## src/rtl/rv32im_trap_ctrl_pkg.sv

```systemverilog
// rtl/rv32im_trap_ctrl_pkg.sv - shared CSR addresses, mstatus fields, cause codes and FSM states
package rv32im_trap_ctrl_pkg;

    localparam logic [11:0] CSR_MSTATUS = 12'h300;
    localparam logic [11:0] CSR_MTVEC   = 12'h305;
    localparam logic [11:0] CSR_MEPC    = 12'h341;
    localparam logic [11:0] CSR_MCAUSE  = 12'h342;
    localparam logic [11:0] CSR_MTVAL   = 12'h343;

    localparam int MSTATUS_MIE    = 3;
    localparam int MSTATUS_MPIE   = 7;
    localparam int MSTATUS_MPP_LO = 11;
    localparam int MSTATUS_MPP_HI = 12;

    localparam logic [4:0] CAUSE_MEI = 5'd11;
    localparam logic [4:0] CAUSE_MTI = 5'd7;
    localparam logic [4:0] CAUSE_MSI = 5'd3;

    localparam logic [31:0] IRQ_MASK = 32'h0000_0888;

    typedef enum logic [3:0] {
        ST_IDLE     = 4'd0,
        ST_T_EPC    = 4'd1,
        ST_T_CAUSE  = 4'd2,
        ST_T_TVAL   = 4'd3,
        ST_T_STATUS = 4'd4,
        ST_T_VEC    = 4'd5,
        ST_R_EPC    = 4'd6,
        ST_R_STATUS = 4'd7,
        ST_REDIR    = 4'd8
    } trap_state_e;

endpackage

```

## src/rtl/rv32im_trap_ctrl_irq_prio.sv

```systemverilog
// rtl/rv32im_trap_ctrl_irq_prio.sv - fixed-priority encoder for machine interrupts (MEI > MSI > MTI)
module rv32im_irq_prio
    import rv32im_trap_ctrl_pkg::*;
(
    input  logic [31:0] pend,
    output logic        valid,
    output logic [4:0]  code
);

    logic unused_pend;
    assign unused_pend = ^{pend[31:12], pend[10:8], pend[6:4], pend[2:0]};

    always_comb begin
        valid = 1'b1;
        code  = CAUSE_MEI;
        if (pend[11]) begin
            code = CAUSE_MEI;
        end else if (pend[3]) begin
            code = CAUSE_MSI;
        end else if (pend[7]) begin
            code = CAUSE_MTI;
        end else begin
            valid = 1'b0;
            code  = 5'd0;
        end
    end

endmodule

```

## src/rtl/rv32im_trap_ctrl.sv

```systemverilog
// rtl/rv32im_trap_ctrl.sv - machine-mode trap/MRET sequencer and CSR port arbiter
module rv32im_trap_ctrl
    import rv32im_trap_ctrl_pkg::*;
#(
    parameter int XLEN   = 32,
    parameter int CSR_AW = 12
) (
    input  logic              clk_i,
    input  logic              rst_n_i,
    input  logic              exc_valid_i,
    input  logic [3:0]        exc_cause_i,
    input  logic [XLEN-1:0]   exc_pc_i,
    input  logic [XLEN-1:0]   exc_tval_i,
    input  logic              mret_valid_i,
    input  logic [XLEN-1:0]   irq_i,
    input  logic              irq_ok_i,
    input  logic [XLEN-1:0]   irq_pc_i,
    input  logic [XLEN-1:0]   csr_status_i,
    input  logic [XLEN-1:0]   csr_mie_i,
    input  logic              pipe_csr_req_i,
    input  logic              pipe_csr_we_i,
    input  logic [CSR_AW-1:0] pipe_csr_addr_i,
    input  logic [XLEN-1:0]   pipe_csr_wdata_i,
    output logic              pipe_csr_gnt_o,
    output logic [XLEN-1:0]   pipe_csr_rdata_o,
    output logic [CSR_AW-1:0] csr_addr_o,
    output logic              csr_write_en_o,
    output logic              csr_read_en_o,
    output logic [XLEN-1:0]   csr_wdata_o,
    input  logic [XLEN-1:0]   csr_rdata_i,
    output logic              trap_ack_o,
    output logic              trap_br_o,
    output logic [XLEN-1:0]   trap_target_o,
    output logic              busy_o
);

    trap_state_e     state_q, state_d;
    logic [XLEN-1:2] epc_q;
    logic [XLEN-1:0] cause_q, tval_q, target_q;

    logic [XLEN-1:0] irq_pend;
    logic            irq_valid;
    logic [4:0]      irq_code;

    assign irq_pend = irq_i & csr_mie_i & IRQ_MASK;

    rv32im_irq_prio u_irq_prio (
        .pend  (irq_pend),
        .valid (irq_valid),
        .code  (irq_code)
    );

    // Gating with rst_n_i keeps every combinational output low while reset is held.
    logic idle, take_exc, take_mret, take_irq, event_sel, gnt;
    assign idle      = rst_n_i && (state_q == ST_IDLE);
    assign take_exc  = idle && exc_valid_i;
    assign take_mret = idle && !exc_valid_i && mret_valid_i;
    assign take_irq  = idle && !exc_valid_i && !mret_valid_i && irq_ok_i
                       && csr_status_i[MSTATUS_MIE] && irq_valid;
    assign event_sel = take_exc || take_mret || take_irq;
    assign gnt       = idle && pipe_csr_req_i && !event_sel;

    logic [XLEN-1:0] status_trap, status_mret, vec_base, vec_target;

    always_comb begin
        status_trap                               = csr_status_i;
        status_trap[MSTATUS_MPIE]                 = csr_status_i[MSTATUS_MIE];
        status_trap[MSTATUS_MIE]                  = 1'b0;
        status_trap[MSTATUS_MPP_HI:MSTATUS_MPP_LO] = 2'b11;

        status_mret                               = csr_status_i;
        status_mret[MSTATUS_MIE]                  = csr_status_i[MSTATUS_MPIE];
        status_mret[MSTATUS_MPIE]                 = 1'b1;
        status_mret[MSTATUS_MPP_HI:MSTATUS_MPP_LO] = 2'b11;
    end

    // Vectored mode only offsets interrupts; exceptions always land on the base.
    assign vec_base   = {csr_rdata_i[XLEN-1:2], 2'b00};
    assign vec_target = (csr_rdata_i[1:0] == 2'b01 && cause_q[XLEN-1])
                        ? vec_base + {{(XLEN-7){1'b0}}, cause_q[4:0], 2'b00}
                        : vec_base;

    always_comb begin
        state_d          = state_q;
        pipe_csr_gnt_o   = 1'b0;
        pipe_csr_rdata_o = '0;
        csr_addr_o       = '0;
        csr_write_en_o   = 1'b0;
        csr_read_en_o    = 1'b0;
        csr_wdata_o      = '0;
        trap_ack_o       = 1'b0;
        trap_br_o        = 1'b0;
        trap_target_o    = '0;

        case (state_q)
            ST_IDLE: begin
                trap_ack_o = event_sel;
                if (take_exc || take_irq) begin
                    state_d = ST_T_EPC;
                end else if (take_mret) begin
                    state_d = ST_R_EPC;
                end
                if (gnt) begin
                    pipe_csr_gnt_o   = 1'b1;
                    pipe_csr_rdata_o = csr_rdata_i;
                    csr_addr_o       = pipe_csr_addr_i;
                    csr_write_en_o   = pipe_csr_we_i;
                    csr_read_en_o    = !pipe_csr_we_i;
                    csr_wdata_o      = pipe_csr_wdata_i;
                end
            end
            ST_T_EPC: begin
                csr_addr_o     = CSR_MEPC;
                csr_write_en_o = 1'b1;
                csr_wdata_o    = {epc_q, 2'b00};
                state_d        = ST_T_CAUSE;
            end
            ST_T_CAUSE: begin
                csr_addr_o     = CSR_MCAUSE;
                csr_write_en_o = 1'b1;
                csr_wdata_o    = cause_q;
                state_d        = ST_T_TVAL;
            end
            ST_T_TVAL: begin
                csr_addr_o     = CSR_MTVAL;
                csr_write_en_o = 1'b1;
                csr_wdata_o    = tval_q;
                state_d        = ST_T_STATUS;
            end
            ST_T_STATUS: begin
                csr_addr_o     = CSR_MSTATUS;
                csr_write_en_o = 1'b1;
                csr_wdata_o    = status_trap;
                state_d        = ST_T_VEC;
            end
            ST_T_VEC: begin
                csr_addr_o    = CSR_MTVEC;
                csr_read_en_o = 1'b1;
                state_d       = ST_REDIR;
            end
            ST_R_EPC: begin
                csr_addr_o    = CSR_MEPC;
                csr_read_en_o = 1'b1;
                state_d       = ST_R_STATUS;
            end
            ST_R_STATUS: begin
                csr_addr_o     = CSR_MSTATUS;
                csr_write_en_o = 1'b1;
                csr_wdata_o    = status_mret;
                state_d        = ST_REDIR;
            end
            ST_REDIR: begin
                trap_br_o     = 1'b1;
                trap_target_o = target_q;
                state_d       = ST_IDLE;
            end
            default: state_d = ST_IDLE;
        endcase
    end

    assign busy_o = (state_q != ST_IDLE);

    always_ff @(posedge clk_i or negedge rst_n_i) begin
        if (!rst_n_i) begin
            state_q  <= ST_IDLE;
            epc_q    <= '0;
            cause_q  <= '0;
            tval_q   <= '0;
            target_q <= '0;
        end else begin
            state_q <= state_d;
            if (take_exc) begin
                epc_q   <= exc_pc_i[XLEN-1:2];
                cause_q <= {{(XLEN-4){1'b0}}, exc_cause_i};
                tval_q  <= exc_tval_i;
            end else if (take_irq) begin
                epc_q   <= irq_pc_i[XLEN-1:2];
                cause_q <= {1'b1, {(XLEN-6){1'b0}}, irq_code};
                tval_q  <= '0;
            end
            if (state_q == ST_T_VEC) begin
                target_q <= vec_target;
            end else if (state_q == ST_R_EPC) begin
                target_q <= csr_rdata_i;
            end
        end
    end

    logic unused_exc_pc;
    assign unused_exc_pc = ^{exc_pc_i[1:0], irq_pc_i[1:0]};

endmodule
```

## config.mk

```make
export PLATFORM = asap7
export DESIGN_NAME = rv32im_trap_ctrl
export DESIGN_NICKNAME = d
export VERILOG_FILES = /design/src/rtl/rv32im_trap_ctrl_pkg.sv /design/src/rtl/rv32im_trap_ctrl_irq_prio.sv /design/src/rtl/rv32im_trap_ctrl.sv
export SDC_FILE = /design/constraint.sdc
export NUM_CORES = 1
export LEC_CHECK = 0
export ABC_CLOCK_PERIOD_IN_PS = 540
export BUFFER_PORTS_ARGS = -buffer_cell BUFx2_ASAP7_75t_R
export CORE_UTILIZATION = 44
export CORNER = WC
export CTS_CLUSTER_DIAMETER = 20
export CTS_CLUSTER_SIZE = 20
export DETAILED_ROUTE_END_ITERATION = 8
export PLACE_DENSITY_LB_ADDON = 0.08
export SKIP_LAST_GASP = 1
export SYNTH_ARGS = -nofsm -noshare
export SYNTH_HDL_FRONTEND = slang
export SYNTH_SLANG_ARGS = --single-unit
```

## constraint.sdc

```tcl
# times in ps, capacitances in fF
create_clock -name clk_i -period 540 [get_ports clk_i]
set_input_delay 0 -clock clk_i [delete_from_list [all_inputs] [get_ports clk_i]]
set_output_delay 0 -clock clk_i [all_outputs]
set_load 2 [all_outputs]
```

* Word-level counts from Yosys, hierarchy flattened
Cells that the tools add are included.
Storage, ports and cells: bits in registers 130, input bits 279, output and inout port bits 114, word-level logic and storage cells 77
Operators by class: add/subtract/negate cells 1, equality and inequality tests 10, multiplexer cells 33, bitwise logic cells 1, reduce and logical (&&, ||, !) cells 27
Operators by type and width (count):
- $mux W32 | 11
- $pmux W32 S6 | 1
- $pmux W12 S6 | 1
- $mux W30 | 2
- $add A32 B7 Y32 | 1
- $pmux W4 S7 | 1
- $eq A4 B3 Y1 const B | 4
- $and A12 B12 Y12 | 1
- $mux W12 | 1
- $logic_and A1 B1 Y1 | 11
- $mux W5 | 2
- $mux W1 | 9
- $eq A4 B2 Y1 const B | 2
- $mux W4 | 2
- $reduce_or A2 Y1 | 4
- $reduce_or A5 Y1 | 1
- $eq A4 B1 Y1 const B | 1
- $eq A4 B4 Y1 const B | 1
- $logic_not A1 Y1 | 4
- $logic_not A4 Y1 | 1
- $pmux W1 S2 | 2
- $reduce_bool A2 Y1 | 2
- $reduce_bool A4 Y1 | 1
- $logic_or A1 B1 Y1 | 3
- 3 further kinds | 3

* Depth between registers and ports, before layout
Gate-level depths: netlist of run 1.
word-level depth 12, mapped depth 10

* Modules after synthesis
From an unflattened synthesis of run 1, not the netlist that was laid out.
Unflattened totals: cell total of the unflattened synthesis 859, area, all modules 109.044 µm²
Modules (own cells, without submodules):
- rv32im_trap_ctrl | times used 1, cells an instance 850, area each 108.431 µm², sequential area each 39.424 µm²
- rv32im_irq_prio | times used 1, cells an instance 9, area each 0.612 µm², sequential area each 0.000 µm²

* Least setup slack after synthesis of run 1
Ideal clock, no wire load.
kind reg-to-reg, start point register cause_q[0], end point register target_q[30], setup time 34.8 ps, arrival time 489.6 ps, path slack 15.6 ps, stages on the path, launching flop included 11, path buffers 1, cell sequence DFFASRHQNx1 -> INVx1 -> AND2x2 -> FAx1 -> INVx1 -> MAJx2 -> MAJx2 -> BUFx2 -> AND4x1 -> AND3x1 -> OA31x2
On the way: cells in the longest elaborated chain, start to end 3
Ends and longest elaborated chain:
- start: declaration | RTL line rv32im_trap_ctrl.sv:39 | logic [XLEN-1:0] cause_q, tval_q, target_q;
- start signal: assignment | RTL line rv32im_trap_ctrl.sv:174 | cause_q <= {{(XLEN-4){1'b0}}, exc_cause_i};
- start signal: assignment | RTL line rv32im_trap_ctrl.sv:178 | cause_q <= {1'b1, {(XLEN-6){1'b0}}, irq_code};
- $add A32 B7 Y32 | RTL line rv32im_trap_ctrl.sv:80 | ? vec_base + {{(XLEN-7){1'b0}}, cause_q[4:0], 2'b00}
- $mux W32 | RTL line rv32im_trap_ctrl.sv:80
- $mux W32 | RTL line rv32im_trap_ctrl.sv:181 | if (state_q == ST_T_VEC) begin
- end signal: assignment | RTL line rv32im_trap_ctrl.sv:182 | target_q <= vec_target;
- end signal: assignment | RTL line rv32im_trap_ctrl.sv:184 | target_q <= csr_rdata_i;
- end: declaration | RTL line rv32im_trap_ctrl.sv:39
No other way between the ends. A chain may end at the register's enable or synchronous reset.

* Worst setup path after layout of run 1
start point register state_q[0], end point register tval_q[28]
On the way: cells in the longest elaborated chain, start to end 8, elaborated cells between the ends (all ways) 10, classes of those cells mux (1); reduce/logical (9)
Ends and longest elaborated chain:
- start: declaration | RTL line rv32im_trap_ctrl.sv:37 | trap_state_e state_q, state_d;
- start signal: assignment | RTL line rv32im_trap_ctrl.sv:171 | state_q <= state_d;
- $logic_not A4 Y1 (*) | RTL line rv32im_trap_ctrl.sv:55 | assign idle = rst_n_i && (state_q == ST_IDLE);
- $logic_and A1 B1 Y1 (*) | RTL line rv32im_trap_ctrl.sv:55
- $logic_and A1 B1 Y1 (3 in a row) | RTL line rv32im_trap_ctrl.sv:58 | assign take_irq = idle && !exc_valid_i && !mret_valid_i && irq_ok_i
- $logic_and A1 B1 Y1 (2 in a row) | RTL line rv32im_trap_ctrl.sv:59 | && csr_status_i[MSTATUS_MIE] && irq_valid;
- $reduce_bool A2 Y1 (no line)
- end signal: assignment | RTL line rv32im_trap_ctrl.sv:175 | tval_q <= exc_tval_i;
- end: declaration | RTL line rv32im_trap_ctrl.sv:39
Mark *: on every way between the ends. The rest lies on a longest branch, timed or not.

==> metrics, run 1 <==
status complete, but fails checks; failing checks negative setup slack; cell repeated most along the worst path BUFx2_ASAP7_75t_R; startpoint class of the critical path flop; final weighted congestion of routability-driven global placement 0.570; max-slew violations 0; critical path, cell by cell AND4x1 -> AND2x4 -> BUFx2 -> AND3x1 -> INVx2 -> BUFx6f -> AO21x1 -> OA21x2 -> BUFx2; Filler cells 1329; RSZ-0062 raised after global routing true; Final setup violation count 1; DR WL M3 1650 um; area of the die 310 sq um; starting utilization of the core area 44.8%; smallest setup slack after layout -1.11 ps; upper clock frequency limit 1850 MHz; number of I/O pins 393; reg-to-reg critical path startpoint state_q[0]; post-route antenna net violation count 0; die outline width 17.6 um; Worst path max stage delay 98 ps; biggest fanout along the worst timing path 19; fraction of layout cells with a size suffix above 1 61.8%; total gr overflow 0; GR Util All Layers 12.4%; depth of the worst register-to-register path 9; total core area 239 sq um; clock root buffer master BUFx4_ASAP7_75t_R; footprint of the multi-input gates 59.5 sq um; clock buffer count from CTS 9; Avg Vias per Cell 6.63; wire length the detailed router placed on M2 1080 um; r2r endpoint tval_q[28]; cell area after layout 167 sq um; IO buf count 328; post-route minimum period 541 ps; number of diodes added for antenna fixing 0; drt initial violations 350; pwr/cell area 7690 mW/mm^2; proportion of synthesized chip area in sequential cells 36.4%; per-cell routed wire length 2.03 um; number of failing hold endpoints at the final stage 0; P_leak 1960 nW; Setup Crit Path Kind flop to flop; Chip Height 17.6 um; count of mapped cells out of synthesis 795; Finished Layout Cells 1680; standard cell area after detailed placement 136 sq um; wire length after detailed routing 3410 um; number of synthesis warnings 1; crit path max-delay cell type DFFASRHQNx1_ASAP7_75t_R; number of distinct library cell variants in the gate-level netlist after synthesis 43; Skew-Pair Late Insertion Delay 97 ps; worst endpoint required time 635 ps; worst max-slew margin expressed relative to the limit 25.2%; number of levels the H-tree was split into 3; reported max-cap violation count 0; synthesis-stage register bit count 103; maximum buffer depth of the clock tree 2; most frequent standard cell in the layout excluding fill and tap cells BUFx2_ASAP7_75t_R; critical path endpoint category flop; sequential standard cell area 39.0 sq um; utilization after layout 69.7%; leading cell types in the layout, fill and taps excluded BUFx2_ASAP7_75t_R (683), DFFASRHQNx1_ASAP7_75t_R (103), TIEHIx1_ASAP7_75t_R (103); endpoint arrival time on the critical path 636 ps; post-route fraction of the period consumed by the critical path 100%; clock transition at the registers of the reported paths 50 ps; first-pass GRT wire length 4930 um; overall via count from detail_route 11100; number of sinks on the clock net 103; slack of the worst reg-to-reg path -1 ps; Detailed Place HPWL 2240 um; routed wire length on M4 503 um; worst setup path endpoint tval_q[28]; total standard cell area after synthesis 107 sq um; Clock Skew 6.20 ps; Std-Cell Rows 57; per-instance average area after synthesis 0.135 sq um; layout-stage area growth over the synthesis result 55.7%; vias in the first global route 10200; launch point of the worst path state_q[0]; fin nets 1841; largest net degree at the start of global routing 55; clock tree from TritonCTS done; maximum vdd ir drop 2840 uV; Worst Hold Class primary input to flop; Cell Count Post-Placement 1300; worst-margin pin slew 239 ps; post-detailed-route DRC marker count 0; number of optimization iterations in the first detailed-route pass 5
-- timing repair --
action	CTS	global route
pin swaps	3	5
gates resized for setup	33	26
endpoints found under the setup margin	104	118
setup buffers	6	6
cloned	4	5
endpoints found under the hold margin	128	41
hold buffers	266	77
-- how the worst min path moves through the flow --
stage                              end  cells past startpoint             from  slack [ps]
after floorplan             cause_q[0]                      0          rst_n_i         -28
after global placement       tval_q[8]                      1          rst_n_i          15
after detailed placement     tval_q[6]                      1          rst_n_i          14
after CTS                    epc_q[19]                      3     irq_pc_i[19]         -50
after global routing      target_q[10]                      4  csr_rdata_i[10]        0.08
final                       tval_q[14]                      5   exc_tval_i[14]           5
-- through the flow --
step / setup TNS (ps) / hold slack, ps / total power [mW] / setup WS [ps]
final: -1.11 / 5.36 / 1.28 / -1.11
after floorplan: 0 / -28.2 / 0.913 / 15.6
after global placement: 0 / 14.6 / 1.05 / 14.1
after global routing: -628 / 0.0771 / 1.33 / -13.7
after detailed placement: 0 / 14.2 / 1.05 / 5.30
after CTS: -29.2 / -50.5 / 1.24 / -17.6
-- registers in the layout (all words and copies together), names as in the netlist --
register and flops:
cause_q 5, epc_q 30, state_q 4, target_q 32, tval_q 32
-- synth_stat cells, drive strengths merged --
cell       instances  share of area (%)
AND2              56                4.6
AND3              29                2.5
AND4              21                2.0
AND5               7               0.76
AO21              46                3.8
AO22               5               0.61
AO221             59                8.0
AO222              6               0.98
AO32               7               0.76
AOI21              4               0.44
AOI211             2               0.33
AOI22              1               0.14
AOI221             1               0.19
BUF               77                6.0
DFFASRHQN        103                 36
FA                 1               0.19
INV               59                2.5
MAJ                2               0.24
NAND2             59                4.8
NAND3              1               0.15
NOR2              72                5.9
NOR3               1               0.15
OA21              88                8.4
OA211             33                3.6
OA31               1               0.20
OAI21              7               0.76
OAI22              1               0.14
OR2                5               0.41
OR3               11               0.90
OR4                2               0.19
OR5                2               0.22
TIEHI              1              0.041
XNOR2              4               0.60
XOR2              21                3.2
-- per-layer routing --
layer  part of all wire (%)  up-vias  GRT usage (%)
M6                        0        0              0
M1                        -     4245              -
M4                       15      192           4.61
M3                       48      952           24.9
M5                      5.2        0           3.72
M7                        0        -              0
M2                       32     5745           27.4
-- power breakdown --
| part | switching, mW | internal [mW] | total, mW | leakage, nW |
|---|---|---|---|---|
| Sequential | 0.0574 | 0.314 | 0.371 | 269 |
| Combinational | 0.345 | 0.462 | 0.809 | 1660 |
| Clock | 0.0639 | 0.0390 | 0.103 | 29.9 |
| Total | 0.466 | 0.815 | 1.28 | 1960 |
-- logic make-up (layout without fill, tap and decap cells) --
kind of cell               after synthesis  in the layout  synth area share (%)
adders and majority gates                3              3                 0.435
xor gates and xnor gates                25             25                  3.81
other                                    1            103                0.0408
buffers and inverters                  136            804                  8.46
AOI/OAI and AO/OA                      261            261                  28.3
and+or+nand+nor                        266            267                  22.5
DFF                                    103            103                  36.4
-- worst max-delay path: cells and delay by family (launching register included) --
family | cells | cell delay, ps
buffers and inverters | 4 | 197
AO/OA/AOI/OAI | 2 | 60
AND/OR/NAND/NOR | 3 | 179
flip-flops | 1 | 98
-- final cells by class --
class	instances	share of cell area, %
tap	114	1.99
clock buffer	11	0.778
tie	103	2.70
timing repair buffer	729	33.4
sequential	103	23.4
inverter	59	1.61
multi-input combinational	556	35.7
clock inverter	5	0.402
Note: power is estimated with default switching activity, not from simulation.
==> inputs of run 2 (changes only) <==
--- a/config.mk
+++ b/config.mk
@@ -12,7 +12,7 @@
 export CTS_CLUSTER_DIAMETER = 20
 export CTS_CLUSTER_SIZE = 20
 export DETAILED_ROUTE_END_ITERATION = 8
-export PLACE_DENSITY_LB_ADDON = 0.08
+export PLACE_DENSITY = 0.79
 export SKIP_LAST_GASP = 1
 export SYNTH_ARGS = -nofsm -noshare
 export SYNTH_HDL_FRONTEND = slang
==> run 2 against run 1 <==
  * The flow still finishes with violations (negative setup slack)
  * Worst hold slack worse by 3.5 ps
  * Via count grew 6.1%
  * Sequential power barely moved
  * Wire length is 14% higher
  * Critical endpoint is now csr_wdata_o[15]
==> metrics, run 2 (synthesized netlist as in run 1, its figures left out) <==
crit path buf inv count 4 (unchanged); post-detailed-route DRC marker count 0 (unchanged); Setup Crit Path Kind flop to primary output; Chip Height 17.6 um (unchanged); Finished Layout Cells 1701 (+1.3%); RSZ-0062 raised after global routing true; worst-margin pin slew 215 ps (-24.2 ps); leading cell types in the layout, fill and taps excluded BUFx2_ASAP7_75t_R (698), DFFASRHQNx1_ASAP7_75t_R (103), TIEHIx1_ASAP7_75t_R (103); Filler cells 1101 (-17%); P_leak 2000 nW (+2.0%); cell area after layout 168 sq um (+0.80%); starting utilization of the core area 44.8% (unchanged); Cell Count Post-Placement 1300 (unchanged); vias in the first global route 10500 (+3.6%); number of optimization iterations in the first detailed-route pass 4 (-1); cell repeated most along the worst path BUFx2_ASAP7_75t_R; endpoint arrival time on the critical path 543 ps (-94 ps); maximum buffer depth of the clock tree 2 (unchanged); total gr overflow 0 (unchanged); sequential standard cell area 39.0 sq um (unchanged); Final setup violation count 1 (unchanged); GR Util All Layers 13.3% (+0.94 points); post-route antenna net violation count 0 (unchanged); clock tree from TritonCTS done; fraction of layout cells with a size suffix above 1 62.2% (+0.38 points); launch point of the worst path state_q[2]; standard cell area after detailed placement 136 sq um (-0.12%); IO buf count 328 (unchanged); max-slew violations 0 (unchanged); Avg Vias per Cell 6.94 (+4.8%); clock transition at the registers of the reported paths 48 ps (-2 ps); worst max-slew margin expressed relative to the limit 32.8% (+7.6 points); crit path max-delay cell type DFFASRHQNx1_ASAP7_75t_R; Worst Hold Class primary input to async pin; clock buffer count from CTS 9 (unchanged); clock root buffer master BUFx4_ASAP7_75t_R; most frequent standard cell in the layout excluding fill and tap cells BUFx2_ASAP7_75t_R; largest net degree at the start of global routing 77 (+40%); drt initial violations 307 (-12%); first-pass GRT wire length 5270 um (+7.0%); area of the die 310 sq um (unchanged); smallest setup slack after layout -2.58 ps (-1.47 ps); upper clock frequency limit 1840 MHz (-0.27%); Clock Skew 7.43 ps (+1.23 ps); post-route fraction of the period consumed by the critical path 100% (+0.27 points); status complete, but fails checks; worst endpoint required time 540 ps (-95 ps); wire length after detailed routing 3870 um (+14%); overall via count from detail_route 11800 (+6.1%); footprint of the multi-input gates 59.4 sq um (-0.20%); number of I/O pins 393 (unchanged); die outline width 17.6 um (unchanged); final weighted congestion of routability-driven global placement 0.591 (+3.6%); number of levels the H-tree was split into 3 (unchanged); critical path, cell by cell BUFx3 -> BUFx2 -> NAND2x2 -> NOR2x2 -> BUFx6f -> OA211x2 -> AO221x1 -> BUFx2; Top Family by Delay on Critical Path buffers and inverters; Std-Cell Rows 57 (unchanged); Hold WS 1.91 ps (-3.45 ps); failing checks negative setup slack; Worst path max stage delay 105 ps (+6 ps); fin nets 1862 (+1.1%); final setup TNS -2.58 ps (-1.47 ps); biggest fanout along the worst timing path 15 (-4); startpoint class of the critical path flop; number of failing hold endpoints at the final stage 0 (unchanged); reg-to-reg critical path startpoint state_q[3]; reported max-cap violation count 0 (unchanged); Detailed Place HPWL 2280 um (+1.5%); per-cell routed wire length 2.28 um (+12%); pwr/cell area 7700 mW/mm^2 (+0.15%); critical path endpoint category primary output; post-route minimum period 543 ps (+1.47 ps); maximum vdd ir drop 2720 uV (-4.1%); post-placement setup slack 2.41 ps (-2.89 ps); number of sinks on the clock net 103 (unchanged); layout-stage area growth over the synthesis result 57.0%; number of diodes added for antenna fixing 0 (unchanged); Skew-Pair Late Insertion Delay 98 ps (about the same); total core area 239 sq um (unchanged); Top Registers target_q: 32 flops, tval_q: 32 flops, epc_q: 30 flops
## run 2: changes by cell type in the layout (fill, tap and decap cells not counted), sizes merged
cell / before / now
CKINVDC: 1 / 0
BUF: 740 / 760
INV: 63 / 65
## run 2: layout make-up
| cell class | count | share of cell area, % |
|---|---|---|
| Multi-Input combinational cell | 556 | 35.3 |
| Timing Repair Buffer | 750 | 34.3 |
| Sequential cell | 103 | 23.2 |
| Tie cell | 103 | 2.68 |
| Tap cell | 114 | 1.98 |
| Inverter | 59 | 1.59 |
| Clock buffer | 10 | 0.650 |
| Clock inverter | 6 | 0.321 |
## run 2: repair_timing
action,in CTS,in global routing
endpoints found under the hold margin,173,37
hold buffers,266,89
resized for setup,40,36
endpoints found under the setup margin,103,121
setup buffers,6,17
pin swaps,4,5
cloned,5,4
## run 2: worst reg2reg max path, stage by stage (launching register included)
cell and delay (ps):
DFFASRHQNx1_ASAP7_75t_R 102, AND4x1_ASAP7_75t_R 61, AND2x4_ASAP7_75t_R 38, BUFx2_ASAP7_75t_R 32, AND3x1_ASAP7_75t_R 62, BUFx10_ASAP7_75t_R 71
AO221x1_ASAP7_75t_R 83, BUFx2_ASAP7_75t_R 29, OA21x2_ASAP7_75t_R 34
## run 2: power breakdown
part	internal [mW]	total, mW	leakage (nW)	switching [mW]
clock network	0.0335	0.0970	27.0	0.0635
registers	0.314	0.373	269	0.0590
logic	0.461	0.825	1700	0.363
total	0.808	1.30	2000	0.485
## run 2: layer usage
layer	global-route usage, %	share of wire, %	vias to the layer above	wire length, um
M6	0	0	0	0
M7	0	0	-	0
M4	5.48	17	199	659
M2	28.7	28	6072	1100
M5	3.69	4.4	0	170
M3	27.3	50	1251	1940
M1	-	-	4288	-
## run 2: through the flow
step / total power [mW] / util (%)
after floorplan: 0.913 / -
after CTS: 1.24 / 66.6
after global routing: 1.33 / 70.3
after detailed placement: 1.06 / 56.8
final: 1.30 / 70.3
after global placement: 1.05 / 56.8
## run 2: final timing paths
kind,slack (ps),end,depth (start not counted)
setup / recovery,-3,csr_wdata_o[15],8
hold / removal,2,tval_q[3],3
setup reg to reg,3,epc_q[14],8
hold reg to reg,88,target_q[3],1
max in group asynchronous,333,epc_q[28],4
min in group clk_i,4,target_q[25],6
==> inputs of run 3 (changes only) <==
--- a/config.mk
+++ b/config.mk
@@ -7,12 +7,13 @@
 export LEC_CHECK = 0
 export ABC_CLOCK_PERIOD_IN_PS = 540
 export BUFFER_PORTS_ARGS = -buffer_cell BUFx2_ASAP7_75t_R
-export CORE_UTILIZATION = 44
+export CORE_UTILIZATION = 45
 export CORNER = WC
+export CTS_BUF_LIST = BUFx8_ASAP7_75t_R
 export CTS_CLUSTER_DIAMETER = 20
 export CTS_CLUSTER_SIZE = 20
 export DETAILED_ROUTE_END_ITERATION = 8
-export PLACE_DENSITY = 0.79
+export PLACE_DENSITY = 0.8
 export SKIP_LAST_GASP = 1
 export SYNTH_ARGS = -nofsm -noshare
 export SYNTH_HDL_FRONTEND = slang
==> run 3 against run 2 <==
  * The run now ends clean
  * Cell area fell by 7.5%
  * Flip-flop and latch count unchanged
  * Via count fell by 9.7%
  * Final cell count fell by 9.9%
==> metrics, run 3 (synthesized netlist as in run 1, its figures left out) <==
max-slew violations 0 (unchanged); worst-margin pin slew 221 ps (+5.88 ps); Min-Delay Endpoint tval_q[18]; number of optimization iterations in the first detailed-route pass 4 (unchanged); pwr/cell area 7940 mW/mm^2 (+3.2%); total gr overflow 0 (unchanged); Avg Vias per Cell 6.95 (+0.16%); r2r endpoint target_q[30]; endpoint arrival time on the critical path 535 ps (-8 ps); number of sinks on the clock net 103 (unchanged); Chip Height 17.4 um (-0.99%); number of diodes added for antenna fixing 0 (unchanged); reported max-cap violation count 0 (unchanged); final weighted congestion of routability-driven global placement 0.585 (-0.97%); post-detailed-route DRC marker count 0 (unchanged); area of the die 304 sq um (-2.0%); post-route fraction of the period consumed by the critical path 99.0% (-1.5 points); most frequent standard cell in the layout excluding fill and tap cells BUFx2_ASAP7_75t_R; reg-to-reg critical path startpoint state_q[0]; utilization after layout 66.9% (-3.4 points); fin nets 1696 (-8.9%); per-cell routed wire length 2.16 um (-5.2%); critical path endpoint category primary output; leading cell types in the layout, fill and taps excluded BUFx2_ASAP7_75t_R (558), DFFASRHQNx1_ASAP7_75t_R (103), TIEHIx1_ASAP7_75t_R (103); biggest fanout along the worst timing path 35 (+20); smallest setup slack after layout 5.43 ps (+8.01 ps); number of I/O pins 393 (unchanged); maximum vdd ir drop 2900 uV (+6.7%); vias in the first global route 10100 (-3.7%); maximum buffer depth of the clock tree 2 (unchanged); Top Registers target_q: 32 flops, tval_q: 32 flops, epc_q: 30 flops; IO buf count 328 (unchanged); total core area 233 sq um (-2.8%); Skew-Pair Late Insertion Delay 79 ps (-19 ps); number of failing hold endpoints at the final stage 0 (unchanged); Clock Skew 5.02 ps (-2.42 ps); worst max-slew margin expressed relative to the limit 30.9% (-1.8 points); first-pass GRT wire length 5010 um (-5.0%); post-route antenna net violation count 0 (unchanged); Std-Cell Rows 56 (-1.8%); Final setup violation count 0 (-1); overall via count from detail_route 10700 (-9.7%); largest net degree at the start of global routing 49 (-36%); Hold Path Origin exc_tval_i[18]; clock transition at the registers of the reported paths 32 ps (-16 ps); Worst Hold Class primary input to flop; clock tree from TritonCTS done; post-placement setup slack 4.63 ps (+2.22 ps); GR Util All Layers 12.7% (-0.59 points); wire length after detailed routing 3310 um (-15%); status complete, no violations; starting utilization of the core area 46.1% (+1.3 points); drt initial violations 336 (+9.4%); Setup Crit Path Kind flop to primary output; layout-stage area growth over the synthesis result 45.2%; startpoint class of the critical path flop; clock buffer count from CTS 9 (unchanged); worst endpoint required time 540 ps (about the same); Detailed Place HPWL 2290 um (+0.70%); upper clock frequency limit 1870 MHz (+1.5%); number of levels the H-tree was split into 3 (unchanged); post-route minimum period 535 ps (-8.01 ps); instance count along the most critical hold path 4; RSZ-0062 raised after global routing true; clock root buffer master BUFx8_ASAP7_75t_R; die outline width 17.4 um (-0.99%); slack of the worst reg-to-reg path 31 ps (+28 ps); fraction of layout cells with a size suffix above 1 57.7% (-4.5 points); depth of the worst register-to-register path 7 (-1); P_leak 1760 nW (-12%)
-- run 3: cell count changes in the layout (fill, tap and decap cells not counted), moves of 2 or more --
cell	delta
BUFx2_ASAP7_75t_R	-140
BUFx3_ASAP7_75t_R	-16
BUFx4_ASAP7_75t_R	-9
BUFx8_ASAP7_75t_R	+9
BUFx12f_ASAP7_75t_R	-5
BUFx6f_ASAP7_75t_R	-3
AND3x2_ASAP7_75t_R	-2
BUFx4f_ASAP7_75t_R	-2
CKINVDCx5p33_ASAP7_75t_R	+2
INVx4_ASAP7_75t_R	-2
-- run 3: cell type report --
| cell class | count | area (sq um) |
|---|---|---|
| fillers | 1153 | 77.0 |
| multi-input cells | 555 | 59.3 |
| repair buffers | 585 | 44.2 |
| flip-flops and latches | 103 | 39.0 |
| tie cells | 103 | 4.51 |
| well taps | 112 | 3.27 |
| inverters | 59 | 2.67 |
| clock buffers | 10 | 1.75 |
| clock inverters | 6 | 0.919 |
-- run 3: worst max-delay path by stage --
stage / start / to / slack, ps
4_1_cts: state_q[0] / csr_wdata_o[11] / -2
2_1_floorplan: cause_q[0] / target_q[30] / 16
3_3_place_gp: cause_q[0] / target_q[12] / 13
6_report: state_q[1] / csr_wdata_o[1] / 5
5_1_grt: state_q[1] / csr_wdata_o[0] / -10
3_5_place_dp: state_q[1] / csr_wdata_o[0] / 5
-- run 3: timing repair --
action | CTS | global route
endpoints found under the setup margin | 79 | 97
gates cloned | 0 | 3
endpoints found under the hold margin | 108 | 3
hold buffers | 213 | 3
gates resized for setup | 19 | 18
setup buffers | 0 | 4
pin swaps | 0 | 2
-- run 3: stage by stage --
stage,cell area (sq um),setup TNS (ps),hold WS (ps),power [mW],cells
floorplan,112,0,-28.2,0.913,897
global placement,135,0,18.7,1.04,1294
detailed placement,135,0,18.8,1.05,1294
CTS,154,-1.92,0.175,1.22,1523
global route,156,-76.7,-0.420,1.28,1533
finish,156,0,1.48,1.24,1533
-- run 3: routing by layer --
layer / vias to the layer above / global-route usage, % / wire [um]
M4: 178 / 5.52 / 575
M6: 0 / 0 / 0
M1: 3952 / - / -
M3: 1007 / 25.5 / 1580
M7: - / 0 / 0
M5: 0 / 4.33 / 166
M2: 5524 / 27.0 / 987
-- run 3: critical path: stages, from the launching register on --
cell	delay, ps
DFFASRHQNx1_ASAP7_75t_R	91
BUFx5_ASAP7_75t_R	71
BUFx10_ASAP7_75t_R	65
NOR2x1_ASAP7_75t_R	33
AND2x2_ASAP7_75t_R	45
AO222x2_ASAP7_75t_R	65
AO21x1_ASAP7_75t_R	34
BUFx2_ASAP7_75t_R	33
-- run 3: power by group --
part	internal [mW]	switching (mW)
clock	0.0537	0.0639
sequential	0.315	0.0579
combinational	0.413	0.332
total	0.781	0.453
